### config.mk
export PLATFORM = ihp-sg13g2
export DESIGN_NAME = instr_issue_ctrl
export DESIGN_NICKNAME = d
export VERILOG_FILES = /design/src/rtl/isa_pkg.sv /design/src/rtl/opcode_classifier.sv /design/src/rtl/instr_issue_ctrl.sv
export SDC_FILE = /design/constraint.sdc
export NUM_CORES = 1
export LEC_CHECK = 0
export BUFFER_PORTS_ARGS = -buffer_cell sg13g2_buf_1
export CORE_AREA = 22 22 161 164
export CTS_CLUSTER_DIAMETER = 50
export DETAILED_ROUTE_END_ITERATION = 8
export DIE_AREA = 0 0 183 186
export GPL_ROUTABILITY_DRIVEN = 0
export PLACE_DENSITY = 0.74
export SLEW_MARGIN = 20
export SYNTH_ARGS = -nofsm -noshare
export SYNTH_HDL_FRONTEND = slang
export SYNTH_SLANG_ARGS = --single-unit
### constraint.sdc
create_clock -name clk -period 1.8 [get_ports clk]
set_input_delay 0.18 -clock clk [delete_from_list [all_inputs] [get_ports clk]]
set_output_delay 0.18 -clock clk [all_outputs]
set_load 0.05 [all_outputs]
### src/rtl/isa_pkg.sv
// isa_pkg
//   Shared definitions for the instruction issue path: opcode constants,
//   the issue sequencer state encoding and the opcode classes used to pick
//   which completion (if any) the sequencer waits for.
//   No ports.

package isa_pkg;

  localparam logic [7:0] OP_CFG     = 8'h01;
  localparam logic [7:0] OP_FETCH   = 8'h02;
  localparam logic [7:0] OP_FETCH_W = 8'h04;
  localparam logic [7:0] OP_CONV    = 8'h81;
  localparam logic [7:0] OP_VREG    = 8'h40;
  localparam logic [7:0] OP_END     = 8'h82;
  localparam logic [7:0] OP_HOLD    = 8'h44;

  typedef enum logic [2:0] {
    S_IDLE       = 3'd0,
    S_READ       = 3'd1,
    S_LATCH      = 3'd2,
    S_ISSUE      = 3'd3,
    S_WAIT_FETCH = 3'd4,
    S_WAIT_COMP  = 3'd5,
    S_HOLD       = 3'd6,
    S_HALT       = 3'd7
  } issue_state_e;

  typedef enum logic [2:0] {
    CLS_NONE   = 3'd0,
    CLS_WAIT_F = 3'd1,
    CLS_WAIT_C = 3'd2,
    CLS_HOLD   = 3'd3,
    CLS_END    = 3'd4
  } op_class_e;

endpackage

### src/rtl/opcode_classifier.sv
// opcode_classifier
//   Pure combinational map from an 8-bit opcode to its sequencing class.
//   Shared by the issue controller, the decoder and trace monitors so they
//   all agree on which opcodes wait on which unit.
// Ports:
//   opcode_i    in   8  opcode field of the instruction
//   op_class_o  out  3  sequencing class (op_class_e)

module opcode_classifier
  import isa_pkg::*;
(
  input  logic [7:0] opcode_i,
  output op_class_e  op_class_o
);

  always_comb begin
    op_class_o = CLS_NONE;
    case (opcode_i)
      OP_CFG, OP_FETCH, OP_FETCH_W: op_class_o = CLS_WAIT_F;
      OP_CONV:                      op_class_o = CLS_WAIT_C;
      OP_HOLD:                      op_class_o = CLS_HOLD;
      OP_END:                       op_class_o = CLS_END;
      default:                      op_class_o = CLS_NONE;
    endcase
  end

endmodule

### src/rtl/instr_issue_ctrl.sv
// instr_issue_ctrl
//   Sequencer in front of the instruction decoder. Fetches instructions from
//   the instruction memory starting at base_addr, issues each one with a
//   single-cycle instr_enable, and stalls on the unit the opcode targets
//   before advancing the pc. Stops on END, holds on HOLD until resume, and
//   halts with a sticky timeout_err if a unit never reports completion.
//
//   state      | meaning
//   -----------+-------------------------------------------------------
//   IDLE       | not running; waits for start
//   READ       | memory read strobe at address pc
//   LATCH      | memory data captured into the instruction register
//   ISSUE      | instr_enable high; next state chosen by opcode class
//   WAIT_FETCH | waiting on fetch_done (watchdog running)
//   WAIT_COMP  | waiting on compute_done (watchdog running)
//   HOLD       | waiting on resume (no watchdog)
//   HALT       | program ended or watchdog expired; start restarts
//
// Ports:
//   clk, rst          clock, synchronous active-high reset
//   start, abort      begin at base_addr / return to IDLE (abort wins)
//   base_addr         first instruction address, sampled with start
//   resume            releases a HOLD
//   instr_mem_*       memory read port, data valid one cycle after rd_en
//   instruction       last latched instruction word
//   instr_enable      one-cycle issue strobe
//   fetch_done        completion pulse from the fetchers
//   compute_done      completion pulse from the conv engine
//   pc, busy, halted  status
//   prog_done         pulse on entering HALT through an END opcode
//   timeout_err       sticky watchdog flag, cleared by start or rst

module instr_issue_ctrl
  import isa_pkg::*;
#(
  parameter int ADDR_W      = 10,
  parameter int INSTR_W     = 64,
  parameter int TIMEOUT_CYC = 65535
) (
  input  logic               clk,
  input  logic               rst,
  input  logic               start,
  input  logic               abort,
  input  logic [ADDR_W-1:0]  base_addr,
  input  logic               resume,
  output logic               instr_mem_rd_en,
  output logic [ADDR_W-1:0]  instr_mem_addr,
  input  logic [INSTR_W-1:0] instr_mem_data,
  output logic [INSTR_W-1:0] instruction,
  output logic               instr_enable,
  input  logic               fetch_done,
  input  logic               compute_done,
  output logic [ADDR_W-1:0]  pc,
  output logic               busy,
  output logic               halted,
  output logic               prog_done,
  output logic               timeout_err
);

  // Watchdog only needs to count up to TIMEOUT_CYC-1.
  localparam int WD_W = (TIMEOUT_CYC < 2) ? 1 : $clog2(TIMEOUT_CYC);

  issue_state_e       state_q, state_d;
  logic [ADDR_W-1:0]  pc_q, pc_d;
  logic [INSTR_W-1:0] instr_q, instr_d;
  logic [WD_W-1:0]    wdog_q, wdog_d;
  logic               timeout_q, timeout_d;
  logic               prog_done_q, prog_done_d;

  logic [7:0] opcode;
  op_class_e  op_class;
  logic       wd_expired;

  assign opcode = instr_q[INSTR_W-1 -: 8];

  opcode_classifier u_classifier (
    .opcode_i   (opcode),
    .op_class_o (op_class)
  );

  assign wd_expired = (wdog_q == WD_W'(TIMEOUT_CYC - 1));

  always_comb begin
    state_d     = state_q;
    pc_d        = pc_q;
    instr_d     = instr_q;
    wdog_d      = wdog_q;
    timeout_d   = timeout_q;
    prog_done_d = 1'b0;

    if (abort) begin
      state_d = S_IDLE;
    end else begin
      case (state_q)
        S_IDLE, S_HALT: begin
          if (start) begin
            pc_d      = base_addr;
            timeout_d = 1'b0;
            state_d   = S_READ;
          end
        end
        S_READ:  state_d = S_LATCH;
        S_LATCH: begin
          instr_d = instr_mem_data;
          state_d = S_ISSUE;
        end
        S_ISSUE: begin
          // Watchdog is cleared here so it starts at zero on WAIT entry.
          wdog_d = '0;
          case (op_class)
            CLS_WAIT_F: state_d = S_WAIT_FETCH;
            CLS_WAIT_C: state_d = S_WAIT_COMP;
            CLS_HOLD:   state_d = S_HOLD;
            CLS_END: begin
              state_d     = S_HALT;
              prog_done_d = 1'b1;
            end
            default: begin
              pc_d    = pc_q + ADDR_W'(1);
              state_d = S_READ;
            end
          endcase
        end
        S_WAIT_FETCH, S_WAIT_COMP: begin
          if ((state_q == S_WAIT_FETCH) ? fetch_done : compute_done) begin
            pc_d    = pc_q + ADDR_W'(1);
            state_d = S_READ;
          end else if (wd_expired) begin
            timeout_d = 1'b1;
            state_d   = S_HALT;
          end else begin
            wdog_d = wdog_q + WD_W'(1);
          end
        end
        S_HOLD: begin
          if (resume) begin
            pc_d    = pc_q + ADDR_W'(1);
            state_d = S_READ;
          end
        end
        default: state_d = S_IDLE;
      endcase
    end
  end

  always_ff @(posedge clk) begin
    if (rst) begin
      state_q     <= S_IDLE;
      pc_q        <= '0;
      instr_q     <= '0;
      wdog_q      <= '0;
      timeout_q   <= 1'b0;
      prog_done_q <= 1'b0;
    end else begin
      state_q     <= state_d;
      pc_q        <= pc_d;
      instr_q     <= instr_d;
      wdog_q      <= wdog_d;
      timeout_q   <= timeout_d;
      prog_done_q <= prog_done_d;
    end
  end

  assign instr_mem_rd_en = (state_q == S_READ);
  assign instr_mem_addr  = pc_q;
  assign instruction     = instr_q;
  assign instr_enable    = (state_q == S_ISSUE);
  assign pc              = pc_q;
  assign busy            = (state_q != S_IDLE) && (state_q != S_HALT);
  assign halted          = (state_q == S_HALT);
  assign prog_done       = prog_done_q;
  assign timeout_err     = timeout_q;

endmodule

==> reports/metrics.cfg, run 1 <==
[global_route]
antenna_found_initial=0
grt_max_degree=17
grt_use_total=0.0785
overflow=0
grt_pass1_vias=4565
grt_pass1_wl_um=30000

[synth]
synthDistinctLibCells=31
yosys_register_bits=95
post_synth_inst_count=540
syn_area_mm2=0.00854
yosys_warnings=1
synth_top_flop_cell=dfrbpq_1
yosys.area.top_type=dfrbpq_1
netlist_top_cells_area=dfrbpq_1 (55%), nand2_1 (12%), a21oi_1 (9.2%), buf_1 (3.2%), nor2_1 (2.6%)
synth.avg_cell_area_um2=15.8
seq_area_frac_synth=0.545
synth_top_area_share=0.545

[sta]
setup_violations=0
finClkSkew_ns=0.00265
tns_ns=0
period_share=0.888
rsz0062_at_grt=no
drv_fanout=1
worst_pin_slew_ns=0.425
finalHoldViolCount=0
max_slew_margin=0.830
setup_slack_ns=0.202
slew_violations=0
fin_crit_ns=1.60
fmax_mhz=626

[routing]
routedWlPerCell_um=23.8
routed_wl_um=19500
vias=4231
post_drt_via_cell_ratio=5.17
top_layer=Metal4
wl_metal4_um=370
dr_wl_metal3_um=8440
drtPass1Iterations=4
drt_iter0_drc=155
wl_metal2_um=10700
detail-route-antenna-nets=0
drcViolationCount=0

[critical_path]
r2r-end=wdog_q[11]
slowest_stage=and4_1
worst-path-max-fanout=7
slowest_delay_ns=0.29
start_kind=flop
critPathCaptureType=flop
cp.required_ns=1.97
crit_arrival_ns=1.77
path_cells=buf_1, mux2_2, o21ai_1, and4_1, nand4_1, xor2_1, nor2_2
critical_path_class=flop to flop
reg2reg_depth=7
reg2reg_slack_ns=0.20
r2r_start=state_q[0]

[finish]
diodes=0
fillers=1099
fin_cells=818
fin_nets=900
drive_gt1_frac=0.0293
syn_to_final_growth_pct=30.5

[clock_tree]
htree_levels=4
cts_tree=built
cts_num_sinks=95
holdBufCountCts=0
clk_latency_ns=0.29
clkTransAtPathRegs_ns=0.03
cts_buffer_depth=2
root_buffer=buf_8
cts_made_buffers=17
post-cts-setup-buffer-count=0
cts_resized=0

[status]
violations=fanout limit
outcome=finished with violations

[die]
dieHeight_um=186
die_x_um=183
n_tap_cell=0
start_util=0.440
core-area_mm2=0.0194
io_pins=171
rows=37
dieArea_mm2=0.0340

[hold_path]
min_path_type=primary input to flop
hold_path_depth=3
min_to=instruction[47]
hold_start=instr_mem_data[47]

[placed_design]
dpl.hpwl_um=16300
io_buffers=170
pre_cts_slack_ns=0.213
dp.cells=800

[flow_run]
cap_violations=0

[power_and_ir_drop]
ir_drop_uv=7050
p_per_area_mw_per_mm2=464
p_leak_nw=559

==> placed cells by master (no fill, tap or decap), types with 11 or more instances in the layout <==
cell	Yosys	final
a21oi_1	87	87
buf_16	1	16
o21ai_1	18	18
nor3_1	14	14
buf_1	38	210
xor2_1	11	11
nand2_1	146	146
dfrbpq_1	95	95
nor2_1	31	31
nand3_1	11	11
nand2b_1	11	11
tiehi	1	95
==> final cells by class <==
cell class,count,area [µm²],area share
inverters,10,56.2,0.00505
multi-input cells,386,3400,0.305
clock buffers,17,749,0.0673
tie cells,95,689,0.0619
flip-flops and latches,95,4650,0.418
repair buffers,214,1590,0.143
clock inverters,1,5.44,0.000489
==> Yosys cell counts (8+ instances only) <==
| cell type | n |
|---|---|
| dfrbpq_1 | 95 |
| nand3_1 | 11 |
| nand2_1 | 146 |
| xor2_1 | 11 |
| nor2_1 | 31 |
| nand2b_1 | 11 |
| inv_1 | 9 |
| nor3_1 | 14 |
| and2_1 | 8 |
| o21ai_1 | 18 |
| a21oi_1 | 87 |
| buf_1 | 38 |
==> power breakdown <==
group          switching [mW]  internal, mW  total [mW]
clock                   0.609          1.33        1.94
combinational           0.220        0.0861       0.306
sequential             0.0216          2.91        2.93
total                   0.851          4.32        5.18
==> through the flow <==
stage	area, µm²	utilization	hold WS (ns)	total power, mW
5_1_grt	11100	0.574	0.0305	5.33
3_5_place_dp	10400	0.535	0.284	3.26
4_1_cts	11100	0.574	0.0334	5.22
3_3_place_gp	10400	0.535	0.284	3.25
2_1_floorplan	9220	-	0.264	3.16
6_report	11100	0.574	0.0524	5.18
==> worst max path at each step <==
| stage | startpoint | endpoint | cells past startpoint |
|---|---|---|---|
| floorplan | state_q[0] | wdog_q[11] | 8 |
| global placement | state_q[1] | instr_mem_addr[2] | 7 |
| detailed placement | state_q[1] | instr_mem_addr[3] | 7 |
| CTS | state_q[1] | instr_mem_addr[3] | 7 |
| global route | state_q[1] | instr_mem_addr[3] | 7 |
| finish | state_q[0] | wdog_q[11] | 7 |
==> per-layer routing <==
| layer | up-vias | GRT usage |
|---|---|---|
| Metal2 | 1846 | 0.204 |
| Metal5 | - | 0 |
| Metal4 | 0 | 0.00136 |
| Metal1 | 2329 | - |
| Metal3 | 56 | 0.119 |
==> flip-flops by register name (all words and copies together), names as in the netlist <==
| register | cells |
|---|---|
| instr_mem_addr | 10 |
| prog_done | 1 |
| wdog_q | 16 |
| instruction | 64 |
| timeout_err | 1 |
| state_q | 3 |
==> critical path: cells and delay by family (launching register included) <==
kind / cells / cell delay, ns
and+or+nand+nor: 3 / 0.53
buffers and inverters: 1 / 0.16
xor gates and xnor gates: 1 / 0.14
DFF: 1 / 0.25
AOI/OAI and AO/OA: 1 / 0.16
muxes: 1 / 0.23
==> cell families (layout without fill, tap and decap cells) <==
| logic type | Yosys count | in the layout | share of synthesized area |
|---|---|---|---|
| buffers and inverters | 58 | 242 | 0.0561 |
| XOR/XNOR | 16 | 16 | 0.0272 |
| AO/OA/AOI/OAI | 117 | 117 | 0.130 |
| other | 1 | 95 | 0.000850 |
| multiplexers | 1 | 1 | 0.00234 |
| AND/OR/NAND/NOR | 252 | 252 | 0.238 |
| flip-flops | 95 | 95 | 0.545 |
(Power assumes the default switching activity.)
==> run 2: changes to the inputs <==
--- a/config.mk
+++ b/config.mk
@@ -6,13 +6,14 @@
 export NUM_CORES = 1
 export LEC_CHECK = 0
 export BUFFER_PORTS_ARGS = -buffer_cell sg13g2_buf_1
-export CORE_AREA = 22 22 161 164
+export CORE_AREA = 22 22 203 134
 export CTS_CLUSTER_DIAMETER = 50
 export DETAILED_ROUTE_END_ITERATION = 8
-export DIE_AREA = 0 0 183 186
+export DIE_AREA = 0 0 225 156
 export GPL_ROUTABILITY_DRIVEN = 0
-export PLACE_DENSITY = 0.74
+export PLACE_DENSITY = 0.73
 export SLEW_MARGIN = 20
 export SYNTH_ARGS = -nofsm -noshare
 export SYNTH_HDL_FRONTEND = slang
+export SYNTH_HIERARCHICAL = 1
 export SYNTH_SLANG_ARGS = --single-unit
==> run 2 against run 1 <==
Compared with the run above: the flow still finishes with violations (fanout limit); via count grew 2.7%; power fell by 0.86%; sequential share of layout area shrank 0.34 points; setup slack got worse by 0.030 ns; wire length is 3.9% higher.
==> reports/metrics.cfg, run 2 <==
[status]
outcome=finished with violations  ; unchanged
violations=fanout limit  ; unchanged

[sta]
slew_violations=0  ; unchanged
fin_crit_ns=1.63  ; was 1.60 ns
holdWs_ns=0.0503  ; was 0.0524 ns
rsz0062_at_grt=no  ; unchanged
finalHoldViolCount=0  ; unchanged
max_slew_margin=0.864  ; was 0.830
tns_ns=0  ; unchanged
period_share=0.905  ; was 0.888
setup_violations=0  ; unchanged
finClkSkew_ns=0.00578  ; was 0.00265 ns
fmax_mhz=614  ; was 626 MHz
drv_fanout=1  ; unchanged
worst_pin_slew_ns=0.340  ; was 0.425 ns

[synth]
synthMuxAreaShare=0.00440  ; was 0.00234
synth_xor_area_frac=0.0201  ; was 0.0272
yosys.area_share.simple=0.240  ; was 0.238
synth_comb_area_leader=simple AND/OR/NAND/NOR gates  ; unchanged
synthDistinctLibCells=37  ; was 31
synth_most_common_cell=nand2_1  ; unchanged
synth_top_flop_cell=dfrbpq_1  ; unchanged
seq_area_frac_synth=0.538  ; was 0.545
yosys_register_bits=95  ; unchanged
synth.avg_cell_area_um2=15.9  ; was 15.8 µm²
ys_top_cells_by_count=nand2_1 (145), dfrbpq_1 (95), a21oi_1 (87)  ; was nand2_1 (146), dfrbpq_1 (95), a21oi_1 (87)
netlist_top_cells_area=dfrbpq_1 (54%), nand2_1 (12%), a21oi_1 (9.1%), nor2_1 (2.5%), o21ai_1 (2.1%)  ; was dfrbpq_1 (55%), nand2_1 (12%), a21oi_1 (9.2%), buf_1 (3.2%), nor2_1 (2.6%)
yosys.area.top_type=dfrbpq_1  ; unchanged
yosys_warnings=4  ; was 1
synth_top_area_share=0.538  ; was 0.545
post_synth_inst_count=546  ; was 540
syn_area_mm2=0.00866  ; was 0.00854 mm²
synth-compound-area-share=0.137  ; was 0.130

[routing]
detail-route-antenna-nets=0  ; unchanged
drtPass1Iterations=4  ; unchanged
drcViolationCount=0  ; unchanged
post_drt_via_cell_ratio=5.25  ; was 5.17
routedWlPerCell_um=24.4  ; was 23.8 µm
routed_wl_um=20200  ; was 19,500 µm
vias=4345  ; was 4,231
wl_metal4_um=267  ; was 370 µm
wl_metal2_um=10700  ; about the same
drt_iter0_drc=180  ; was 155
dr_wl_metal3_um=9310  ; was 8440 µm

[die]
core-area_mm2=0.0198  ; was 0.0194 mm²
dieHeight_um=156  ; was 186 µm
start_util=0.438  ; was 0.440
rows=29  ; was 37
n_tap_cell=0  ; unchanged
die_x_um=225  ; was 183 µm
io_pins=171  ; unchanged
dieArea_mm2=0.0351  ; was 0.0340 mm²

[clock_tree]
cts_made_buffers=17  ; unchanged
cts_num_sinks=95  ; unchanged
htree_levels=4  ; unchanged
cts_tree=built  ; unchanged
cts_resized=0  ; unchanged
cts_buffer_depth=2  ; unchanged
clkTransAtPathRegs_ns=0.03  ; about the same
clk_latency_ns=0.29  ; about the same
root_buffer=buf_8  ; unchanged

[power_and_ir_drop]
pwr-share-clk=0.380  ; was 0.375
seqPwrFrac=0.568  ; was 0.566
ir_drop_uv=4930  ; was 7050 µV
switching_share=0.161  ; was 0.164
combPwrFrac=0.052  ; was 0.059
p_int_mw=4.30  ; was 4.32 mW
p_per_area_mw_per_mm2=457  ; was 464 mW/mm²
p_switching_mw=0.827  ; was 0.851 mW
p_leak_nw=585  ; was 559 nW

[finish]
diodes=0  ; unchanged
fin_nets=910  ; was 900
final_cell_mix=buf_1 (212), nand2_1 (145), dfrbpq_1 (95), tiehi (95), a21oi_1 (87)  ; was buf_1 (210), nand2_1 (146), dfrbpq_1 (95), tiehi (95), a21oi_1 (87)
largest_reg_flops=64  ; unchanged
layout_commonest_cell=buf_1  ; unchanged
syn_to_final_growth_pct=29.8  ; was 30.5%
drive_gt1_frac=0.0423  ; was 0.0293

[critical_path]
cp.required_ns=1.97  ; about the same
r2r-end=instr_mem_addr[5]  ; was wdog_q[11]
reg2reg_depth=11  ; was 7
critPathCaptureType=flop  ; unchanged
worst-path-max-fanout=7  ; unchanged
start_kind=flop  ; unchanged
reg2reg_slack_ns=0.17  ; was 0.20 ns
crit_arrival_ns=1.80  ; was 1.77 ns
critical_path_class=flop to flop  ; unchanged
r2r_start=instruction[56]  ; was state_q[0]

[global_route]
grt_max_degree=17  ; unchanged
antenna_found_initial=0  ; unchanged
grt_use_total=0.0783  ; was 0.0785
grt_pass1_vias=4627  ; was 4,565
grt_pass1_wl_um=31400  ; was 30,000 µm
overflow=0  ; unchanged

[placed_design]
dpl.hpwl_um=16800  ; was 16,300 µm
io_buffers=170  ; unchanged

[hold_path]
hold_path_depth=3  ; unchanged
hold_start=instr_mem_data[8]  ; was instr_mem_data[47]
min_to=instruction[8]  ; was instruction[47]
min_path_type=primary input to flop  ; unchanged

[flow_run]
cap_violations=0  ; unchanged

-- run 2: cells by family after synthesis --
logic type      after synthesis
compound gates              124
simple gates                253
buf+inv                      59
xor+xnor                     12
flops                        95
other cells                   1
mux                           2
-- run 2: worst max-delay path by stage --
stage	start	cells past startpoint	end	slack [ns]
floorplan	instruction[56]	10	instr_mem_addr[8]	0.28
global placement	instruction[56]	10	instr_mem_addr[7]	0.28
detailed placement	instruction[56]	10	instr_mem_addr[5]	0.17
CTS	instruction[56]	10	instr_mem_addr[5]	0.13
global route	instruction[56]	11	instr_mem_addr[5]	0.05
finish	instruction[56]	11	instr_mem_addr[5]	0.17
-- run 2: timing repair --
action,in CTS,in global routing
hold buffers,0,0
setup buffers,0,1
endpoints found under the setup margin,0,2
-- run 2: critical path, cell delays in order, from the launching register on --
cell	delay (ns)
dfrbpq_1	0.25
xor2_1	0.14
a22oi_1	0.09
nor3_1	0.17
nor2_1	0.09
nand2_1	0.07
a21o_1	0.12
nand4_1	0.10
buf_2	0.11
buf_1	0.13
o21ai_1	0.15
a21oi_1	0.09
-- run 2: power groups by stage --
stage	clock [mW]	sequential [mW]	combinational (mW)
after global placement	0	2.94	0.257
after CTS	1.99	2.91	0.264
after floorplan	0	2.98	0.136
after global routing	2.06	2.91	0.294
after detailed placement	0	2.94	0.262
final	1.95	2.91	0.267
-- run 2: layout make-up --
class	count	area, µm²
clock buffer	17	749
clock inverter	1	5.44
fill	1094	8550
inverter	11	59.9
multi-input combinational	391	3470
sequential	95	4650
tie	95	689
timing repair buffer	218	1610
-- run 2: stage by stage --
stage	worst slack [ns]	util	power, mW	std cells	area (µm²)
after floorplan	0.284	-	3.11	640	9340
after global placement	0.278	0.529	3.19	809	10500
after detailed placement	0.170	0.529	3.20	809	10500
after CTS	0.129	0.567	5.16	827	11200
after global routing	0.0535	0.568	5.26	828	11200
final	0.171	0.568	5.13	828	11200
-- run 2: routing by layer --
| layer | vias up | track usage | part of all wire |
|---|---|---|---|
| Metal1 | 2347 | - | - |
| Metal5 | - | 0 | 0.000049 |
| Metal3 | 55 | 0.130 | 0.46 |
| Metal2 | 1941 | 0.191 | 0.53 |
| Metal4 | 2 | 0 | 0.013 |
